This design was run with modified .lib files in place of the original ASAP7 PDK's. Gate delays, capacitances and power were changed (see the excerpt below), so these are not the results of the original ASAP7. The PDK's .lef, .gds and wire RC files are unchanged.

===== config.mk =====
export PLATFORM = asap7
export DESIGN_NAME = filter_sample_feeder
export DESIGN_NICKNAME = d
export VERILOG_FILES = /design/src/rtl/filter_sample_feeder.sv
export SDC_FILE = /design/constraint.sdc
export NUM_CORES = 1
export LEC_CHECK = 0
export BC_NLDM_LIB_FILES = /design/modified/asap7sc7p5t_AO_RVT_FF_nldm_211120.lib /design/modified/asap7sc7p5t_INVBUF_RVT_FF_nldm_220122.lib /design/modified/asap7sc7p5t_OA_RVT_FF_nldm_211120.lib /design/modified/asap7sc7p5t_SIMPLE_RVT_FF_nldm_211120.lib /design/modified/asap7sc7p5t_SEQ_RVT_FF_nldm_220123.lib
export BUFFER_PORTS_ARGS = -buffer_cell BUFx2_ASAP7_75t_R
export CAP_MARGIN = 20
export CELL_PAD_IN_SITES_DETAIL_PLACEMENT = 0
export CELL_PAD_IN_SITES_GLOBAL_PLACEMENT = 1
export CORE_MARGIN = 1
export CORE_UTILIZATION = 48
export CORNER = BC
export CTS_CLUSTER_SIZE = 30
export DETAILED_ROUTE_END_ITERATION = 10
export PLACE_DENSITY_LB_ADDON = 0.12
export SYNTH_ARGS = -nofsm -noshare
export SYNTH_HDL_FRONTEND = slang
export SYNTH_SLANG_ARGS = --single-unit
export TNS_END_PERCENT = 1

===== constraint.sdc =====
# times in ps, capacitances in fF
create_clock -name clk -period 259 [get_ports clk]
set_input_delay 38.85 -clock clk [delete_from_list [all_inputs] [get_ports clk]]
set_output_delay 38.85 -clock clk [all_outputs]
set_load 10 [all_outputs]

===== src/rtl/filter_sample_feeder.sv =====
// filter_sample_feeder: FIFO-buffered, rate-paced sample_trig/filter_done initiator for the biquad cascade.
// Define FEEDER_HOLD_LAST_EN to re-trigger with the held sample when a tick finds the FIFO empty.
module filter_sample_feeder #(
  parameter int DATA_SIZE      = 24,
  parameter int FIFO_DEPTH     = 8,
  parameter int DIV_WIDTH      = 16,
  parameter int TIMEOUT_CYCLES = 1023
) (
  input  logic                          clk,
  input  logic                          reset,
  input  logic [DATA_SIZE-1:0]          s_data,
  input  logic                          s_valid,
  output logic                          s_ready,
  input  logic [DIV_WIDTH-1:0]          rate_div,
  output logic [DATA_SIZE-1:0]          filt_data,
  output logic                          filt_trig,
  input  logic                          filt_done,
  input  logic [DATA_SIZE-1:0]          filt_result,
  output logic [DATA_SIZE-1:0]          m_data,
  output logic                          m_valid,
  output logic [$clog2(FIFO_DEPTH):0]   fifo_level,
  input  logic                          clear_flags,
  output logic                          overrun,
  output logic                          underrun,
  output logic                          timeout
);
  localparam int AW = $clog2(FIFO_DEPTH);
  localparam int LW = AW + 1;
  localparam int TW = $clog2(TIMEOUT_CYCLES + 1);
  typedef enum logic {IDLE, BUSY} state_t;
  logic [DATA_SIZE-1:0] mem_q [FIFO_DEPTH];
  logic [AW-1:0] wr_q, rd_q;
  logic [LW-1:0] lvl_q;
  logic [DIV_WIDTH-1:0] div_q, div_load;
  logic [TW-1:0] tmo_q, tmo_d;
  state_t state_q, state_d;
  logic [DATA_SIZE-1:0] data_q, data_d, mdat_q, mdat_d;
  logic trig_q, trig_d, mv_q, mv_d;
  logic ovr_q, und_q, tmo_flag_q;
  logic full, empty, push, pop, tick, fire, done_ok, ovr_f, und_f, tmo_f;
  assign full       = lvl_q == LW'(FIFO_DEPTH);
  assign empty      = lvl_q == '0;
  assign push       = s_valid && !full;
  assign tick       = div_q == '0;
  assign div_load   = (rate_div < DIV_WIDTH'(4)) ? DIV_WIDTH'(3) : rate_div - DIV_WIDTH'(1);
  // done in the trigger cycle itself belongs to no sample we issued
  assign done_ok    = filt_done && !trig_q;
  assign s_ready    = !full;
  assign filt_data  = data_q;
  assign filt_trig  = trig_q;
  assign m_data     = mdat_q;
  assign m_valid    = mv_q;
  assign fifo_level = lvl_q;
  assign overrun    = ovr_q;
  assign underrun   = und_q;
  assign timeout    = tmo_flag_q;
  always_comb begin
    pop     = (state_q == IDLE) && tick && !empty;
`ifdef FEEDER_HOLD_LAST_EN
    fire    = (state_q == IDLE) && tick;
`else
    fire    = pop;
`endif
    und_f   = (state_q == IDLE) && tick && empty;
    ovr_f   = (state_q == BUSY) && tick;
    tmo_f   = (state_q == BUSY) && !done_ok && (tmo_q == TW'(TIMEOUT_CYCLES - 1));
    mv_d    = (state_q == BUSY) && done_ok;
    trig_d  = fire;
    data_d  = pop ? mem_q[rd_q] : data_q;
    mdat_d  = mv_d ? filt_result : mdat_q;
    tmo_d   = (state_q == BUSY) ? tmo_q + TW'(1) : '0;
    state_d = fire ? BUSY : (mv_d || tmo_f) ? IDLE : state_q;
  end
  always_ff @(posedge clk) begin
    if (push) mem_q[wr_q] <= s_data;
  end
  always_ff @(posedge clk) begin
    if (reset) begin
      wr_q       <= '0;
      rd_q       <= '0;
      lvl_q      <= '0;
      div_q      <= div_load;
      tmo_q      <= '0;
      state_q    <= IDLE;
      data_q     <= '0;
      mdat_q     <= '0;
      trig_q     <= 1'b0;
      mv_q       <= 1'b0;
      ovr_q      <= 1'b0;
      und_q      <= 1'b0;
      tmo_flag_q <= 1'b0;
    end else begin
      wr_q       <= wr_q + AW'(push);
      rd_q       <= rd_q + AW'(pop);
      lvl_q      <= lvl_q + LW'(push) - LW'(pop);
      div_q      <= tick ? div_load : div_q - DIV_WIDTH'(1);
      tmo_q      <= tmo_d;
      state_q    <= state_d;
      data_q     <= data_d;
      mdat_q     <= mdat_d;
      trig_q     <= trig_d;
      mv_q       <= mv_d;
      ovr_q      <= (ovr_q && !clear_flags) || ovr_f;
      und_q      <= (und_q && !clear_flags) || und_f;
      tmo_flag_q <= (tmo_flag_q && !clear_flags) || tmo_f;
    end
  end
endmodule


===== asap7_excerpts/config.mk =====
# Some lines of asap7/config.mk
# The design's config.mk overrides what is set with ?=.
export DONT_USE_CELLS          = *x1p*_ASAP7* *xp*_ASAP7*
export DONT_USE_CELLS          += SDF* ICG*
export IO_PLACER_H             ?= M4
export IO_PLACER_V             ?= M5
export MIN_ROUTING_LAYER       ?= M2
export MIN_CLK_ROUTING_LAYER   ?= M4
export MAX_ROUTING_LAYER       ?= M7

===== asap7_excerpts/tech.lef =====
# Some lines of asap7/lef/asap7_tech_1x_201209.lef
LAYER M2
  TYPE ROUTING ;
  DIRECTION HORIZONTAL ;
  WIDTH 0.018 ;
  PITCH 0.045 0.036 ;
END M2
LAYER M3
  TYPE ROUTING ;
  DIRECTION VERTICAL ;
  PITCH 0.036 ;
  WIDTH 0.018 ;
END M3
LAYER M4
  TYPE ROUTING ;
  DIRECTION HORIZONTAL ;
  PITCH 0.048 ;
  WIDTH 0.024 ;
END M4
LAYER M5
  TYPE ROUTING ;
  DIRECTION VERTICAL ;
  PITCH 0.048 ;
  WIDTH 0.024 ;
END M5
LAYER M6
  TYPE ROUTING ;
  DIRECTION HORIZONTAL ;
  PITCH 0.064 ;
  WIDTH 0.032 ;
END M6
LAYER M7
  TYPE ROUTING ;
  DIRECTION VERTICAL ;
  PITCH 0.064 ;
  WIDTH 0.032 ;
  TYPE ROUTING ;
  DIRECTION VERTICAL ;
END M7
# Some lines of asap7/lef/asap7sc7p5t_28_R_1x_220121a.lef
SITE asap7sc7p5t
  CLASS CORE ;
  SIZE 0.054 BY 0.270 ;
END asap7sc7p5t

===== asap7_excerpts/setRC.tcl =====
# Some lines of asap7/setRC.tcl
# Resistance in kohm and capacitance in fF, per um of wire. Final timing uses extracted values instead.
set_layer_rc -layer M2 -resistance 4.62311E-02 -capacitance 1.84542E-01
set_layer_rc -layer M3 -resistance 3.63251E-02 -capacitance 1.53955E-01
set_layer_rc -layer M4 -resistance 2.03083E-02 -capacitance 1.89434E-01
set_layer_rc -layer M5 -resistance 1.93005E-02 -capacitance 1.71593E-01
set_layer_rc -layer M6 -resistance 1.18619E-02 -capacitance 1.76146E-01
set_layer_rc -layer M7 -resistance 1.25311E-02 -capacitance 1.47030E-01
set_wire_rc -signal -resistance 3.23151E-02 -capacitance 1.73323E-01
set_wire_rc -clock -resistance 5.13971E-02 -capacitance 1.44549E-01

===== asap7_excerpts/modified/cells.lib =====
/* modified .lib: these are not the original PDK's values */
/* Excerpt of the modified library that the flow read. It holds, for a selection of cell families,
   the type with the most instances after synthesis of run 1. Some cells of the worst setup path
   after synthesis of run 1 are included. Delay tables are given for some arcs of that path, cut to
   the rows and columns near its slews and loads. Of an arc's conditions, only those that set its
   delay on the path are kept. The other tables are samples, cut to their first index points. All
   files have the units and conditions of the first. Everything else is left out. */
/* /design/modified/asap7sc7p5t_AO_RVT_FF_nldm_211120.lib (modified) */
library (asap7sc7p5t_AO_RVT_FF_nldm_211120) {
  delay_model : table_lookup;
  capacitive_load_unit (1,ff);
  leakage_power_unit : "1pW";
  time_unit : "1ps";
  voltage_unit : "1V";
  nom_voltage : 0.77;
  lu_table_template (delay_template_7x7_x1) {
    variable_1 : input_net_transition;
    variable_2 : total_output_net_capacitance;
  }
  power_lut_template (power_template_7x7_x1) {
    variable_1 : input_transition_time;
    variable_2 : total_output_net_capacitance;
  }
  cell (AO21x1_ASAP7_75t_R) {
    area : 0.08748;
    leakage_power () {
      value : 159.929;
    }
    pin (Y) {
      direction : output;
      function : "(A1 * A2) + (B)";
      timing () {
        related_pin : "A1";
        timing_sense : positive_unate;
        timing_type : combinational;
        cell_rise (delay_template_7x7_x1) {
          index_1 ("5, 10");
          index_2 ("0.72, 1.44, 2.88");
          values ( \
            "8.73691, 10.3487, 13.2356", \
            "9.35901, 10.9734, 13.8565" \
          );
        }
      }
      internal_power () {
        related_pin : "B";
        when : "(!A1 * !A2)";
        rise_power (power_template_7x7_x1) {
          index_1 ("5, 10");
          index_2 ("0.72, 1.44");
          values ( \
            "0.144493, 0.151291", \
            "0.137555, 0.143149" \
          );
        }
      }
    }
    pin (A1) {
      direction : input;
      capacitance : 0.849411;
    }
    pin (A2) {
      direction : input;
      capacitance : 0.868817;
    }
    pin (B) {
      direction : input;
      capacitance : 0.869214;
    }
  }
}
/* /design/modified/asap7sc7p5t_INVBUF_RVT_FF_nldm_220122.lib (modified) */
library (asap7sc7p5t_INVBUF_RVT_FF_nldm_211120) {
  lu_table_template (delay_template_7x7_x1) {
    variable_1 : input_net_transition;
    variable_2 : total_output_net_capacitance;
  }
  cell (BUFx2_ASAP7_75t_R) {
    area : 0.0729;
    leakage_power () {
      value : 145.254;
    }
    pin (Y) {
      direction : output;
      function : "A";
      timing () {
        related_pin : "A";
        timing_sense : positive_unate;
        timing_type : combinational;
        cell_fall (delay_template_7x7_x1) {
          index_1 ("10, 20");
          index_2 ("5.76, 11.52");
          values ( \
            "11.9878, 15.9436", \
            "13.7759, 17.7076" \
          );
        }
      }
    }
    pin (A) {
      direction : input;
      capacitance : 0.848252;
    }
  }
  cell (INVx1_ASAP7_75t_R) {
    area : 0.04374;
    leakage_power () {
      value : 38.8133;
    }
    pin (Y) {
      direction : output;
      function : "!A";
      timing () {
        related_pin : "A";
        timing_sense : negative_unate;
        timing_type : combinational;
        cell_rise (delay_template_7x7_x1) {
          index_1 ("5, 10, 20");
          index_2 ("0.72, 1.44, 2.88");
          values ( \
            "4.53029, 6.25288, 9.62597", \
            "5.8195, 7.71972, 11.0776", \
            "7.64398, 10.168, 14.1454" \
          );
        }
      }
    }
    pin (A) {
      direction : input;
      capacitance : 0.731576;
    }
  }
}
/* /design/modified/asap7sc7p5t_OA_RVT_FF_nldm_211120.lib (modified) */
library (asap7sc7p5t_OA_RVT_FF_nldm_211120) {
  lu_table_template (delay_template_7x7_x1) {
    variable_1 : input_net_transition;
    variable_2 : total_output_net_capacitance;
  }
  cell (OA21x2_ASAP7_75t_R) {
    area : 0.10206;
    leakage_power () {
      value : 230.866;
    }
    pin (Y) {
      direction : output;
      function : "(A1 * B) + (A2 * B)";
    }
    pin (A1) {
      direction : input;
      capacitance : 0.735845;
    }
    pin (A2) {
      direction : input;
      capacitance : 0.771703;
    }
    pin (B) {
      direction : input;
      capacitance : 0.757222;
    }
  }
  cell (OAI21x1_ASAP7_75t_R) {
    area : 0.11664;
    pin (Y) {
      direction : output;
      function : "(!A1 * !A2) + (!B)";
      timing () {
        related_pin : "A2";
        timing_sense : negative_unate;
        timing_type : combinational;
        cell_rise (delay_template_7x7_x1) {
          index_1 ("5, 10, 20");
          index_2 ("0.72, 1.44, 2.88");
          values ( \
            "6.63157, 8.26535, 11.4789", \
            "7.65334, 9.3103, 12.5381", \
            "9.2414, 11.1341, 14.6237" \
          );
        }
      }
    }
    pin (A1) {
      direction : input;
      capacitance : 1.47466;
    }
    pin (A2) {
      direction : input;
      capacitance : 1.28391;
    }
    pin (B) {
      direction : input;
      capacitance : 1.64088;
    }
  }
}
/* /design/modified/asap7sc7p5t_SIMPLE_RVT_FF_nldm_211120.lib (modified) */
library (asap7sc7p5t_SIMPLE_RVT_FF_nldm_250407) {
  lu_table_template (delay_template_7x7) {
    variable_1 : input_net_transition;
    variable_2 : total_output_net_capacitance;
  }
  power_lut_template (power_template_7x7) {
    variable_1 : input_transition_time;
    variable_2 : total_output_net_capacitance;
  }
  cell (AND2x2_ASAP7_75t_R) {
    area : 0.08748;
    cell_leakage_power : 122.462;
    leakage_power () {
      value : 122.462;
    }
    pin (Y) {
      direction : output;
      function : "(A * B)";
      timing () {
        related_pin : "B";
        timing_sense : positive_unate;
        timing_type : combinational;
        cell_fall (delay_template_7x7) {
          index_1 ("5, 10, 20, 40");
          index_2 ("1.44, 2.88, 5.76");
          values ( \
            "12.2579, 14.2319, 17.5938", \
            "13.7029, 15.6771, 19.0421", \
            "16.5172, 18.478, 21.8578", \
            "20.75, 22.8348, 26.2999" \
          );
        }
      }
    }
    pin (A) {
      direction : input;
      capacitance : 0.576838;
    }
    pin (B) {
      direction : input;
      capacitance : 0.588551;
    }
  }
  cell (FAx1_ASAP7_75t_R) {
    area : 0.20412;
    cell_leakage_power : 293.769;
    leakage_power () {
      value : 293.769;
    }
    pin (CON) {
      direction : output;
      function : "(!A * !B) + (!A * !CI) + (!B * !CI)";
      timing () {
        related_pin : "CI";
        timing_sense : negative_unate;
        timing_type : combinational;
        when : "(A * !B)";
        cell_fall (delay_template_7x7) {
          index_1 ("5, 10, 20");
          index_2 ("0.72, 1.44, 2.88");
          values ( \
            "8.2419, 10.5221, 14.9841", \
            "9.32895, 11.6269, 16.11", \
            "11.5089, 13.8794, 18.3748" \
          );
        }
      }
    }
    pin (SN) {
      direction : output;
      function : "(A * B * !CI) + (A * !B * CI) + (!A * B * CI) + (!A * !B * !CI)";
    }
    pin (A) {
      direction : input;
      capacitance : 2.79929;
    }
    pin (B) {
      direction : input;
      capacitance : 3.07151;
    }
    pin (CI) {
      direction : input;
      capacitance : 2.26227;
    }
  }
  cell (NAND2x1_ASAP7_75t_R) {
    area : 0.08748;
    cell_leakage_power : 122.678;
    leakage_power () {
      value : 122.678;
    }
    pin (Y) {
      direction : output;
      function : "(!A) + (!B)";
    }
    pin (A) {
      direction : input;
      capacitance : 1.57531;
    }
    pin (B) {
      direction : input;
      capacitance : 1.5776;
    }
  }
  cell (NAND3x1_ASAP7_75t_R) {
    area : 0.16038;
    pin (Y) {
      direction : output;
      function : "(!A) + (!B) + (!C)";
      timing () {
        related_pin : "A";
        timing_sense : negative_unate;
        timing_type : combinational;
        cell_fall (delay_template_7x7) {
          index_1 ("20, 40");
          index_2 ("1.44, 2.88, 5.76");
          values ( \
            "7.76175, 10.6259, 15.2717", \
            "9.40339, 13.1899, 19.1409" \
          );
        }
      }
    }
    pin (A) {
      direction : input;
      capacitance : 2.07419;
    }
    pin (B) {
      direction : input;
      capacitance : 2.01766;
    }
    pin (C) {
      direction : input;
      capacitance : 1.94678;
    }
  }
  cell (NOR2x1_ASAP7_75t_R) {
    area : 0.08748;
    cell_leakage_power : 83.0299;
    leakage_power () {
      value : 83.0299;
    }
    pin (Y) {
      direction : output;
      function : "(!A * !B)";
      timing () {
        related_pin : "A";
        timing_sense : negative_unate;
        timing_type : combinational;
        cell_rise (delay_template_7x7) {
          index_1 ("5, 10, 20");
          index_2 ("0.72, 1.44");
          values ( \
            "4.39324, 5.61638", \
            "5.18236, 6.44454", \
            "6.199, 7.70387" \
          );
        }
      }
      internal_power () {
        related_pin : "B";
        rise_power (power_template_7x7) {
          index_1 ("5, 10");
          index_2 ("0.72, 1.44");
          values ( \
            "0.786749, 0.804931", \
            "0.766534, 0.781612" \
          );
        }
      }
    }
    pin (A) {
      direction : input;
      capacitance : 1.57969;
    }
    pin (B) {
      direction : input;
      capacitance : 1.60108;
    }
  }
  cell (OR3x1_ASAP7_75t_R) {
    area : 0.08748;
    cell_leakage_power : 122.315;
    leakage_power () {
      value : 122.315;
    }
    pin (Y) {
      direction : output;
      function : "(A) + (B) + (C)";
      timing () {
        related_pin : "A";
        timing_sense : positive_unate;
        timing_type : combinational;
        cell_rise (delay_template_7x7) {
          index_1 ("5, 10");
          index_2 ("0.72, 1.44, 2.88");
          values ( \
            "9.78582, 11.8248, 15.6465", \
            "11.1644, 13.2059, 17.0349" \
          );
        }
      }
    }
    pin (A) {
      direction : input;
      capacitance : 0.869414;
    }
    pin (B) {
      direction : input;
      capacitance : 0.815539;
    }
    pin (C) {
      direction : input;
      capacitance : 0.859536;
    }
  }
  cell (XNOR2x2_ASAP7_75t_R) {
    area : 0.16038;
    cell_leakage_power : 271.682;
    leakage_power () {
      value : 271.682;
    }
    pin (Y) {
      direction : output;
      function : "(A * B) + (!A * !B)";
      timing () {
        related_pin : "B";
        timing_sense : non_unate;
        timing_type : combinational;
        cell_rise (delay_template_7x7) {
          index_1 ("5, 10, 20, 40");
          index_2 ("1.44, 2.88");
          values ( \
            "12.1682, 13.5321", \
            "13.0488, 14.4085", \
            "14.6294, 15.9882", \
            "16.7904, 18.1506" \
          );
        }
      }
    }
    pin (A) {
      direction : input;
      capacitance : 1.55843;
    }
    pin (B) {
      direction : input;
      capacitance : 1.46065;
    }
  }
}
/* /design/modified/asap7sc7p5t_SEQ_RVT_FF_nldm_220123.lib (modified) */
library (asap7sc7p5t_SEQ_RVT_FF_nldm_220123) {
  lu_table_template (delay_template_7x7) {
    variable_1 : input_net_transition;
    variable_2 : total_output_net_capacitance;
  }
  power_lut_template (passive_power_template_7x1) {
    variable_1 : input_transition_time;
  }
  cell (DFFHQNx1_ASAP7_75t_R) {
    area : 0.2916;
    leakage_power () {
      value : 248.652;
    }
    pin (QN) {
      direction : output;
      function : "IQN";
      timing () {
        related_pin : "CLK";
        timing_sense : non_unate;
        timing_type : rising_edge;
        cell_rise (delay_template_7x7) {
          index_1 ("5, 10");
          index_2 ("1.44, 2.88, 5.76");
          values ( \
            "20.7683, 23.8184, 28.9237", \
            "21.6268, 24.6804, 29.7972" \
          );
        }
      }
    }
    pin (CLK) {
      direction : input;
      capacitance : 0.741254;
      internal_power () {
        when : "(!D * !QN)";
        fall_power (passive_power_template_7x1) {
          index_1 ("5, 10");
          values ( \
            "0.912422, 0.905057" \
          );
        }
      }
    }
    pin (D) {
      direction : input;
      capacitance : 0.882317;
    }
    ff (IQN,IQNN) {
      clocked_on : "CLK";
      next_state : "!D";
    }
  }
}

Results with the modified .lib:
# Use of the excerpt's cells after synthesis of run 1
# cell n area_um2
set synth_cells_by_type {}
lappend synth_cells_by_type {DFFHQNx1 282 82.231}
lappend synth_cells_by_type {AO21x1 275 24.057}
lappend synth_cells_by_type {NOR2x1 149 13.035}
lappend synth_cells_by_type {AND2x2 140 12.247}
lappend synth_cells_by_type {BUFx2 96 6.998}
lappend synth_cells_by_type {INVx1 69 3.018}
lappend synth_cells_by_type {NAND2x1 60 5.249}
lappend synth_cells_by_type {OA21x2 56 5.715}
lappend synth_cells_by_type {OR3x1 34 2.974}
lappend synth_cells_by_type {XNOR2x2 26 4.170}
lappend synth_cells_by_type {OAI21x1 5 0.583}
lappend synth_cells_by_type {NAND3x1 2 0.321}
lappend synth_cells_by_type {FAx1 1 0.204}
lappend synth_cells_by_type {{types not in the excerpt (16)} 190 23.168}
lappend synth_cells_by_type {{all cells} 1385 183.970}

# Cell delays on the worst setup path before layout of run 1
# OpenSTA, ideal clock, no wires.
dict set report synth_path_start {
  kind {reg2reg}
  launch_clk_at_ps 0.0
}
# cell pins edge_in_out input_slew_ps fanout output_load_fF arc_delay_ps
set synth_path_arcs {}
lappend synth_path_arcs {DFFHQNx1 {CLK to QN} {rise to rise} 0.0 5 5.07 26.8}
lappend synth_path_arcs {AND4x1 {A to Y} {rise to rise} 21.3 6 4.58 31.4}
lappend synth_path_arcs {AND3x1 {A to Y} {rise to rise} 28.8 3 3.58 26.8}
lappend synth_path_arcs {NAND3x1 {A to Y} {rise to fall} 22.6 3 2.11 9.4}
lappend synth_path_arcs {BUFx2 {A to Y} {fall to fall} 13.5 10 6.43 13.1}
lappend synth_path_arcs {BUFx2 {A to Y} {fall to fall} 10.8 10 6.73 12.8}
lappend synth_path_arcs {AND2x2 {B to Y} {fall to fall} 11.2 1 1.28 13.8}
lappend synth_path_arcs {OAI21x1 {A2 to Y} {fall to rise} 6.1 1 2.26 10.3}
lappend synth_path_arcs {FAx1 {CI to CON} {rise to fall} 19.0 1 1.32 13.3}
lappend synth_path_arcs {XNOR2x2 {B to Y} {fall to rise} 24.4 1 1.46 15.1}
lappend synth_path_arcs {XNOR2x2 {B to Y} {rise to rise} 5.6 1 0.59 11.5}
lappend synth_path_arcs {AND2x2 {B to Y} {rise to rise} 4.6 1 0.88 11.8}
dict set report synth_capture {
  arrival_time_ps 196.1
  t_required_ps 250.6
  path_slack_ps 54.5
}

Results with the modified .lib:
==> out/qor.yml, run 1 <==
dp_hpwl_mm: 2.30
setup_viol: 0
first_iter_violations: 209
finish.utilization: 0.526
holdBufCountCts: 0
drc: 0
synth_top_area_frac: 0.447
syn_area_um2: 184
cp-startpoint: "div_q[0]"
cts_buffer_depth: 3
clock_latency_ps: 46
cpMaxStageDelayCell: "AND5x1"
synth_comb_area_leader: "compound AO/OA/AOI/OAI gates"
dieWidth_um: 21.6
syn_to_final_growth_pct: 8.75
holdCritStartpoint: "s_data[10]"
post-route-min-period_ps: 200
critical_path_arrival_ps: 240
timing.setup.tns_ps: 0
fin_hold_ws_ps: 8.46
drive_gt1_frac: 0.344
vias: 12000
dpl_worst_slack_ps: 58.3
synth_nets: 1455
chipHeight_um: 21.6
worst_setup_path_end_kind: "register"
power_density_nw_per_um2: 29300
root_buffer: "BUFx4"
rsz0062_at_grt: "false"
synth_cells: 1385
layout_setup_ws_ps: 58.8
yosysSeqAreaShare: 0.447
grt_pass1_vias: 11300
use_m2: 0.239
relSlewSlack: 0.685
ioPinCount: 127
num_rows: 72
grt_overflow: 0
drtAntennaViolNets: 0
path_buf_inv: 0
synth-async-reset-ratio: 0
numPortBuffers: 126
cts_tree: "built"
path_delay_family: "simple AND/OR/NAND/NOR gates"
busiest_layer: "M2"
dpl_cell_area_um2: 194
synthTopCellsByCount: "DFFHQNx1, AO21x1, NOR2x1"
nets: 1550
hold_path_class: "input pin to register"
cp_max_fo: 6
synth-seq-cells: 282
path_cells: "AND4x1 > AND3x1 > AND5x1 > OAI21x1 > FAx1 > XNOR2x2 > XNOR2x2 > AND2x2"
tightest_slew_ps: 101
ctsResizeCount: 0
skew_ps: 4.97
htreeDepth: 1
yosys.area_share.adder: 0.00111
yosys.area_share.simple: 0.221
use_m4: 0.0219
grt_max_degree: 98
cpMostUsedCell: "XNOR2x2"
reg2reg_from: "div_q[0]"
antenna_cells: 0
dr.pass1.iters: 4
cts_sinks: 282
routedWlPerCell_um: 2.26
ys_top_cells_by_area: "DFFHQNx1, AO21x1, NOR2x1"
fin_crit_sh: 0.773
final_area_um2: 200
fmax_mhz: 4990
crit_path_max_incr_delay_ps: 36
status: "finished, final reports clean"
m3_usage: 0.192
drt_wl_total_mm: 3.72
numCtsBuffers: 28
clk_pin_slew_ps: 10
worst_setup_path_start_kind: "register"
finalMaxSlewViolations: 0
synth_cell_types: 29
place.gp.congestion: 0.530
cap_violations: 0
worstPathRequired_ps: 299
power.leakage_nw: 216
synth_largest_area_cell: "DFFHQNx1"
yosysMostFrequentCell: "DFFHQNx1"
syn_area_per_cell_um2: 0.133
viasPerCell: 7.32
core_um2: 380
fillers: 2029
synth_xor_area_frac: 0.0279
synth-main-ff-cell: "DFFHQNx1"
crit_type: "register to register"
die_area_um2: 466
finalHoldViolations: 0
synth_compound_area_frac: 0.248
grt_util_all_layers: 0.0968
grt_pass1_wl_mm: 5.86
initial_utilization: 0.484
synth-warning-count: 1
post-cts-setup-buffers: 0
ir_drop_v: 0.00753
[cells by family after synthesis]
family / count (synthesis)
AO/OA/AOI/OAI: 448
XOR/XNOR: 32
adder cells (fa/ha/maj): 1
buffers and inverters: 166
flip-flops: 282
AND/OR/NAND/NOR: 456
[worst reg2reg max path, delay by kind of cell, from the launching register on]
kind	cells	stage delay (ps)
AO/OA/AOI/OAI	1	11
AND/OR/NAND/NOR	4	109
XOR/XNOR	2	29
adder cells (fa/ha/maj)	1	16
flip-flops	1	29
[worst paths after layout]
path	to	slack [ps]	depth (start not counted)
setup / recovery	fifo_level[2]	59	8
hold / removal	mem_q[1][10]	8	2
setup reg to reg	fifo_level[2]	59	8
hold reg to reg	mem_q[0][7]	30	2
[routing by layer]
| layer | share of wire | wire length, um |
|---|---|---|
| M2 | 0.43 | 1590 |
| M3 | 0.47 | 1740 |
| M4 | 0.070 | 262 |
| M5 | 0.031 | 117 |
| M6 | 0 | 0 |
| M7 | 0 | 0 |
[stage by stage]
stage / std cells / total power (W)
2_1_floorplan: 1385 / 0.00450
3_3_place_gp: 1594 / 0.00462
3_5_place_dp: 1594 / 0.00462
4_1_cts: 1645 / 0.00589
5_1_grt: 1645 / 0.00601
6_report: 1645 / 0.00587
[placed cells by master (no fill, tap or decap), types with 5 or more instances in the layout]
| cell type | Yosys | final |
|---|---|---|
| AOI21x1 | 6 | 6 |
| INVx2 | 0 | 7 |
| BUFx6f | 0 | 10 |
| OA22x2 | 24 | 24 |
| AND5x1 | 5 | 5 |
| XNOR2x2 | 26 | 26 |
| AND4x1 | 13 | 10 |
| AND3x1 | 31 | 28 |
| BUFx2 | 96 | 126 |
| INVx1 | 69 | 83 |
| AO21x1 | 275 | 275 |
| OR4x1 | 14 | 12 |
| AOI211x1 | 25 | 25 |
| OAI21x1 | 5 | 5 |
| OR2x2 | 6 | 6 |
| NOR2x1 | 149 | 149 |
| XOR2x2 | 6 | 6 |
| OA21x2 | 56 | 56 |
| BUFx8 | 0 | 26 |
| OA211x2 | 50 | 50 |
| NAND2x1 | 60 | 60 |
| AND2x2 | 140 | 140 |
| BUFx3 | 1 | 26 |
| OR3x1 | 34 | 34 |
| DFFHQNx1 | 282 | 282 |
[final cells by class]
type,instances,area (um^2),area share
timing repair buffer,162,12.9,0.0646
inverter,69,3.03,0.0152
sequential,282,82.2,0.411
clock inverter,22,1.08,0.00539
tap,144,4.20,0.0210
clock buffer,29,4.86,0.0243
multi-input combinational,937,91.8,0.459
[power by group]
part	total (W)	switching, W	internal (W)	leakage, nW
logic	0.00148	0.000491	0.000988	139
clock network	0.00129	0.000743	0.000551	7.57
registers	0.00310	0.000311	0.00279	69.9
total	0.00587	0.00155	0.00432	216
[registers in the layout (all words and copies together) (netlist names)]
| register | count |
|---|---|
| div_q | 16 |
| fifo_level | 4 |
| filt_data | 24 |
| filt_trig | 1 |
| m_data | 24 |
| m_valid | 1 |
| mem_q | 192 |
| overrun | 1 |
| rd_q | 3 |
| state_q | 1 |
| timeout | 1 |
| tmo_q | 10 |
| underrun | 1 |
| wr_q | 3 |
(Power assumes the default switching activity.)
==> inputs of run 2 (changes only) <==
Settings changed: ABC_AREA set to 1, CORE_UTILIZATION 48 to 43.
Clock period 259 ps to 177 ps, I/O delays scaled along.
Results with the modified .lib:
==> out/qor.yml, run 2 <==
status: "finished, final reports clean"
die_area_um2: 536  # +15%
clock_latency_ps: 47  # about the same
initial_utilization: 0.433  # -0.0514
dp_hpwl_mm: 2.68  # +16%
clk_pin_slew_ps: 9  # about the same
m2Wirelength_mm: 1.73  # +8.7%
drc: 0  # unchanged
viasPerCell: 6.86  # -6.2%
crit-reg2reg-capture: "fifo_level[1]"
worstPathRequired_ps: 220  # -79 ps
dpl.cell_count: 1757  # +10%
cp_max_fo: 3  # -3
numPortBuffers: 126  # unchanged
post-route-min-period_ps: 170  # -30.4 ps
syn_to_final_growth_pct: 13.3
regMostFlops: "mem_q"
ioPinCount: 127  # unchanged
wl_m4_um: 209  # -20%
power_density_nw_per_um2: 43100  # +47%
synth-warning-count: 1  # unchanged
critical_path_arrival_ps: 213  # -28 ps
synth_cells: 1506  # +8.7%
synthTopCellsByCount: "DFFHQNx1, NAND2x1, INVx1"
ys_top_cells_by_area: "DFFHQNx1, NAND2x1, OA211x2"
first_iter_violations: 214  # +2.4%
root_buffer: "BUFx4"
finalNonFillerCells: 1887  # +15%
fillers: 2386  # +18%
cap_violations: 0  # unchanged
finalMaxSlewViolations: 0  # unchanged
drive_gt1_frac: 0.348  # +0.00458
routed.top_layer: "M5"
dieWidth_um: 23.2  # +7.3%
routedWlPerCell_um: 2.09  # -7.4%
core_um2: 445  # +17%
layout_common_cells: "DFFHQNx1, NAND2x1, INVx1"
antenna_cells: 0  # unchanged
wl_m3_mm: 1.89  # +8.3%
worst_setup_path_start_kind: "register"
synth-async-reset-ratio: 0  # unchanged
grt_pass1_vias: 12000  # +6.4%
crit_end: "fifo_level[1]"
chipHeight_um: 23.2  # +7.3%
setup_viol: 0  # unchanged
reg2reg_from: "fifo_level[1]"
reg2regPathDepth: 10  # +2
multi_input_area_um2: 92.6  # +0.92%
synth_largest_area_cell: "DFFHQNx1"
dr.pass1.iters: 4  # unchanged
r2r_slack_ps: 7  # -52 ps
finalHoldViolations: 0  # unchanged
crit_type: "register to register"
rsz0062_at_grt: "true"
cts_buffer_depth: 3  # unchanged
skew_ps: 4.78  # -0.196 ps
fmax_mhz: 5890  # +18%
syn_area_per_cell_um2: 0.128  # -3.8%
vias: 13000  # +7.6%
ir_drop_v: 0.0150  # +99%
numCtsBuffers: 29  # +3.6%
place.gp.congestion: 0.539  # +1.6%
final_area_um2: 218  # +9.0%
largest_register_ffs: 192  # unchanged
yosysSeqAreaShare: 0.427  # -0.0196
dpl_cell_area_um2: 206  # +6.0%
grt_util_all_layers: 0.0886  # -0.00821
grt_pass1_wl_mm: 6.17  # +5.4%
synth-main-ff-cell: "DFFHQNx1"
cts_tree: "built"
synth_top_area_frac: 0.427  # -0.0196
grt_overflow: 0  # unchanged
grt_max_degree: 49  # -50%
fin_crit_sh: 0.960  # +0.187
cp-startpoint: "fifo_level[1]"
syn_area_um2: 192  # +4.6%
num_rows: 78  # +8.3%
nets: 1786  # +15%
timing.setup.tns_ps: 0  # unchanged
htreeDepth: 1  # unchanged
synth-seq-cells: 282  # unchanged
yosysMostFrequentCell: "DFFHQNx1"
tightest_slew_ps: 99.0  # -1.84 ps
drtAntennaViolNets: 0  # unchanged
synth_cell_types: 35  # +21%
synth_nets: 1576  # +8.3%
worst_setup_path_end_kind: "register"
seq_area_um2: 82.3  # +0.12%
power.leakage_nw: 246  # +14%
drt_wl_total_mm: 3.95  # +6.2%
cts_sinks: 282  # unchanged
relSlewSlack: 0.690  # +0.00576
layout_commonest_cell: "DFFHQNx1"
hold_path_class: "input pin to register"
[run 2: cell types whose count changed in the layout (fill, tap and decap cells not counted), moves of 70 or more]
cell / change
AO21x1: -162
AND2x2: -135
BUFx2: +79
NAND2x1: +174
OA211x2: +70
INVx1: +140
[run 2: final cells by class]
class | instances | share of cell area
multi-input combinational | 909 | 0.425
sequential | 282 | 0.378
tap | 156 | 0.0209
clock buffer | 29 | 0.0223
inverter | 218 | 0.0446
timing repair buffer | 276 | 0.105
clock inverter | 17 | 0.00515
[run 2: timing repair]
item                                    CTS  global route
endpoints found under the hold margin   183             7
hold buffers                             73             6
resized for setup                         0             5
setup buffers                             0             5
endpoints found under the setup margin    0            26
[run 2: worst min-delay path by stage]
stage / startpoint / end / slack [ps] / cells after the start
2_1_floorplan: div_q[15] / div_q[15] / 22 / 1
3_3_place_gp: div_q[15] / div_q[15] / 23 / 1
3_5_place_dp: div_q[15] / div_q[15] / 23 / 1
4_1_cts: rate_div[13] / div_q[13] / 0.1 / 3
5_1_grt: s_data[6] / mem_q[7][6] / 0.2 / 3
6_report: s_data[22] / mem_q[7][22] / 3 / 3
[run 2: power by group]
| part | total [W] | leakage, nW | switching (W) | internal (W) |
|---|---|---|---|---|
| Sequential | 0.00479 | 69.5 | 0.000522 | 0.00426 |
| Combinational | 0.00272 | 169 | 0.00100 | 0.00171 |
| Clock | 0.00190 | 7.60 | 0.00110 | 0.000807 |
[run 2: per-layer routing]
metal | vias to the layer above | global-route usage
M6 | 0 | 0
M1 | 5303 | -
M4 | 119 | 0.0185
M7 | - | 0
M3 | 415 | 0.178
M2 | 7116 | 0.216
M5 | 0 | 0.0178
[run 2: cell families (layout without fill, tap and decap cells)]
kind of cell             count (synthesis)  count (layout)  synth area share
flip-flops                             282             282             0.427
AO/OA/AOI/OAI                          440             440             0.250
adder cells (fa/ha/maj)                  1               1           0.00106
XOR/XNOR                                29              29            0.0242
AND/OR/NAND/NOR                        439             439             0.206
buffers and inverters                  315             540            0.0916
[run 2: per-stage QoR]
stage / hold WS, ps / utilization / power, W / setup slack [ps]
3_3_place_gp: 23.0 / 0.463 / 0.00752 / 6.01
4_1_cts: 0.120 / 0.488 / 0.00944 / 0.993
3_5_place_dp: 23.2 / 0.463 / 0.00753 / 4.68
5_1_grt: 0.155 / 0.490 / 0.00964 / -0.231
6_report: 2.89 / 0.490 / 0.00941 / 7.11
2_1_floorplan: 22.4 / - / 0.00730 / 0.0825
[run 2: worst max-delay path, cell delays in order (launching register included)]
cell and delay, ps:
DFFHQNx2 28, INVx4 9, NOR2x2 8, AND3x1 20, INVx2 11, NAND2x2 11
XOR2x2 15, AND2x2 13, INVx2 7, FAx1 28, AND2x2 14
==> inputs of run 3 (changes only) <==
Settings changed: HOLD_SLACK_MARGIN set to 15.0.
Results with the modified .lib:
==> out/qor.yml, run 3 (synthesis gave the netlist of run 2 again) <==
grt_util_all_layers: 0.0932  # +0.00459
drive_gt1_frac: 0.406  # +0.0577
largest_register_ffs: 192  # unchanged
fin_hold_ws_ps: 17.8  # +14.9 ps
status: "finished, final reports clean"
power.leakage_nw: 261  # +6.2%
post-route-min-period_ps: 172  # +1.76 ps
numCtsBuffers: 29  # unchanged
viasPerCell: 6.69  # -2.6%
layout_commonest_cell: "BUFx2"
setup_viol: 0  # unchanged
finalHoldViolations: 0  # unchanged
grt_pass1_wl_mm: 6.50  # +5.3%
wl_m3_mm: 2.03  # +7.5%
power_w: 0.00952  # +1.3%
drc: 0  # unchanged
drt_wl_total_mm: 4.15  # +5.0%
ioPinCount: 127  # unchanged
dr.pass1.iters: 4  # unchanged
clk_pin_slew_ps: 9  # about the same
cts_tree: "built"
worstPathRequired_ps: 213  # -7 ps
power_density_nw_per_um2: 41300  # -4.2%
first_iter_violations: 211  # -1.4%
ir_drop_v: 0.0150  # +0.40%
path_delay_family: "buffers and inverters"
num_rows: 78  # unchanged
p_comb_frac: 0.297  # +0.008
clock_latency_ps: 46  # about the same
rsz0062_at_grt: "true"
intPower_w: 0.00686  # +1.2%
cap_violations: 0  # unchanged
dieWidth_um: 23.2  # unchanged
tightest_slew_ps: 91.3  # -7.70 ps
antenna_cells: 0  # unchanged
p_sw_frac: 0.279  # +0.000725
cpMostUsedCell: "AND3x1"
initial_utilization: 0.433  # unchanged
worst_setup_path_end_kind: "register"
power_frac_seq: 0.503  # -0.006
finish.utilization: 0.518  # +0.0280
cts_sinks: 282  # unchanged
routedWlPerCell_um: 2.02  # -3.7%
pwr-share-clk: 0.200  # -0.002
p_sw_w: 0.00266  # +1.5%
cts_buffer_depth: 3  # unchanged
hold_path_class: "input pin to register"
grt_pass1_vias: 12900  # +7.3%
syn_to_final_growth_pct: 19.8
relSlewSlack: 0.715  # +0.0241
chipHeight_um: 23.2  # unchanged
cp_max_fo: 29  # +26
regMostFlops: "mem_q"
root_buffer: "BUFx4"
timing.setup.tns_ps: 0  # unchanged
dp_hpwl_mm: 2.68  # unchanged
nets: 1956  # +9.5%
die_area_um2: 536  # unchanged
path_buf_inv: 5  # +2
drtAntennaViolNets: 0  # unchanged
path_cells: "INVx4 > NOR2x2 > AND3x1 > INVx2 > NAND2x2 > BUFx6f > INVx3 > BUFx3 > AND3x1 > AOI211x1"
layout_common_cells: "BUFx2, DFFHQNx1, NAND2x1"
wl_m4_um: 221  # +5.7%
m2Wirelength_mm: 1.78  # +2.9%
htreeDepth: 1  # unchanged
place.gp.congestion: 0.539  # unchanged
fillers: 2434  # +2.0%
cpMaxStageDelayCell: "DFFHQNx2"
skew_ps: 4.27  # -0.509 ps
crit_type: "register to register"
fmax_mhz: 5830  # -1.0%
numPortBuffers: 126  # unchanged
core_um2: 445  # unchanged
finalMaxSlewViolations: 0  # unchanged
critical_path_arrival_ps: 208  # -5 ps
grt_max_degree: 49  # unchanged
grt_overflow: 0  # unchanged
r2r_slack_ps: 5  # -2 ps
fin_crit_sh: 0.970  # +0.00994
worst_setup_path_start_kind: "register"
vias: 13800  # +6.2%
crit_path_max_incr_delay_ps: 28  # about the same
run 3: path summary, 6_finish.rpt:
path / start / endpoint / depth (start not counted)
hold / removal: s_data[0] / mem_q[7][0] / 5
setup / recovery: fifo_level[1] / filt_data[6] / 10
hold reg to reg: filt_data[11] / filt_data[11] / 1
setup reg to reg: fifo_level[1] / filt_data[6] / 10
run 3: tightest hold or removal path: stages:
cell    delay [ps]
BUFx2            6
BUFx2            7
BUFx2            8
BUFx2           10
AO21x1          12
run 3: stage by stage:
stage	worst slack [ps]	area (um^2)	instances
final	5.35	230	2057
after global routing	-1.52	230	2057
after CTS	0.993	230	2049
after detailed placement	4.68	206	1757
after global placement	6.01	206	1757
after floorplan	0.0825	193	1506
run 3: area by class of cell:
cell class	instances	area [um^2]	area share
Multi-Input combinational cell	909	92.7	0.402
Tap cell	156	4.55	0.0197
Clock buffer	29	4.86	0.0211
Sequential cell	282	82.3	0.357
Inverter	218	9.71	0.0421
Clock inverter	17	1.12	0.00487
Timing Repair Buffer	446	35.2	0.153
run 3: per-layer routing:
layer,vias to the layer above,track usage,share of wire
M4,122,0.0180,0.053
M7,-,0,0
M6,0,0,0
M2,7536,0.223,0.43
M5,0,0.0169,0.027
M1,5643,-,-
M3,453,0.194,0.49
run 3: power by group through the flow:
| stage | registers (W) | logic [W] | clock network (W) |
|---|---|---|---|
| floorplan | 0.00484 | 0.00246 | 0 |
| global route | 0.00482 | 0.00293 | 0.00201 |
| CTS | 0.00480 | 0.00283 | 0.00193 |
| global placement | 0.00487 | 0.00266 | 0 |
| finish | 0.00479 | 0.00283 | 0.00191 |
| detailed placement | 0.00487 | 0.00266 | 0 |
run 3: timing repair:
action                                  4_1_cts  5_1_grt
endpoints found under the setup margin        0       31
endpoints found under the hold margin       260        4
resized for setup                             0        4
setup buffers                                 0        4
hold buffers                                246        4
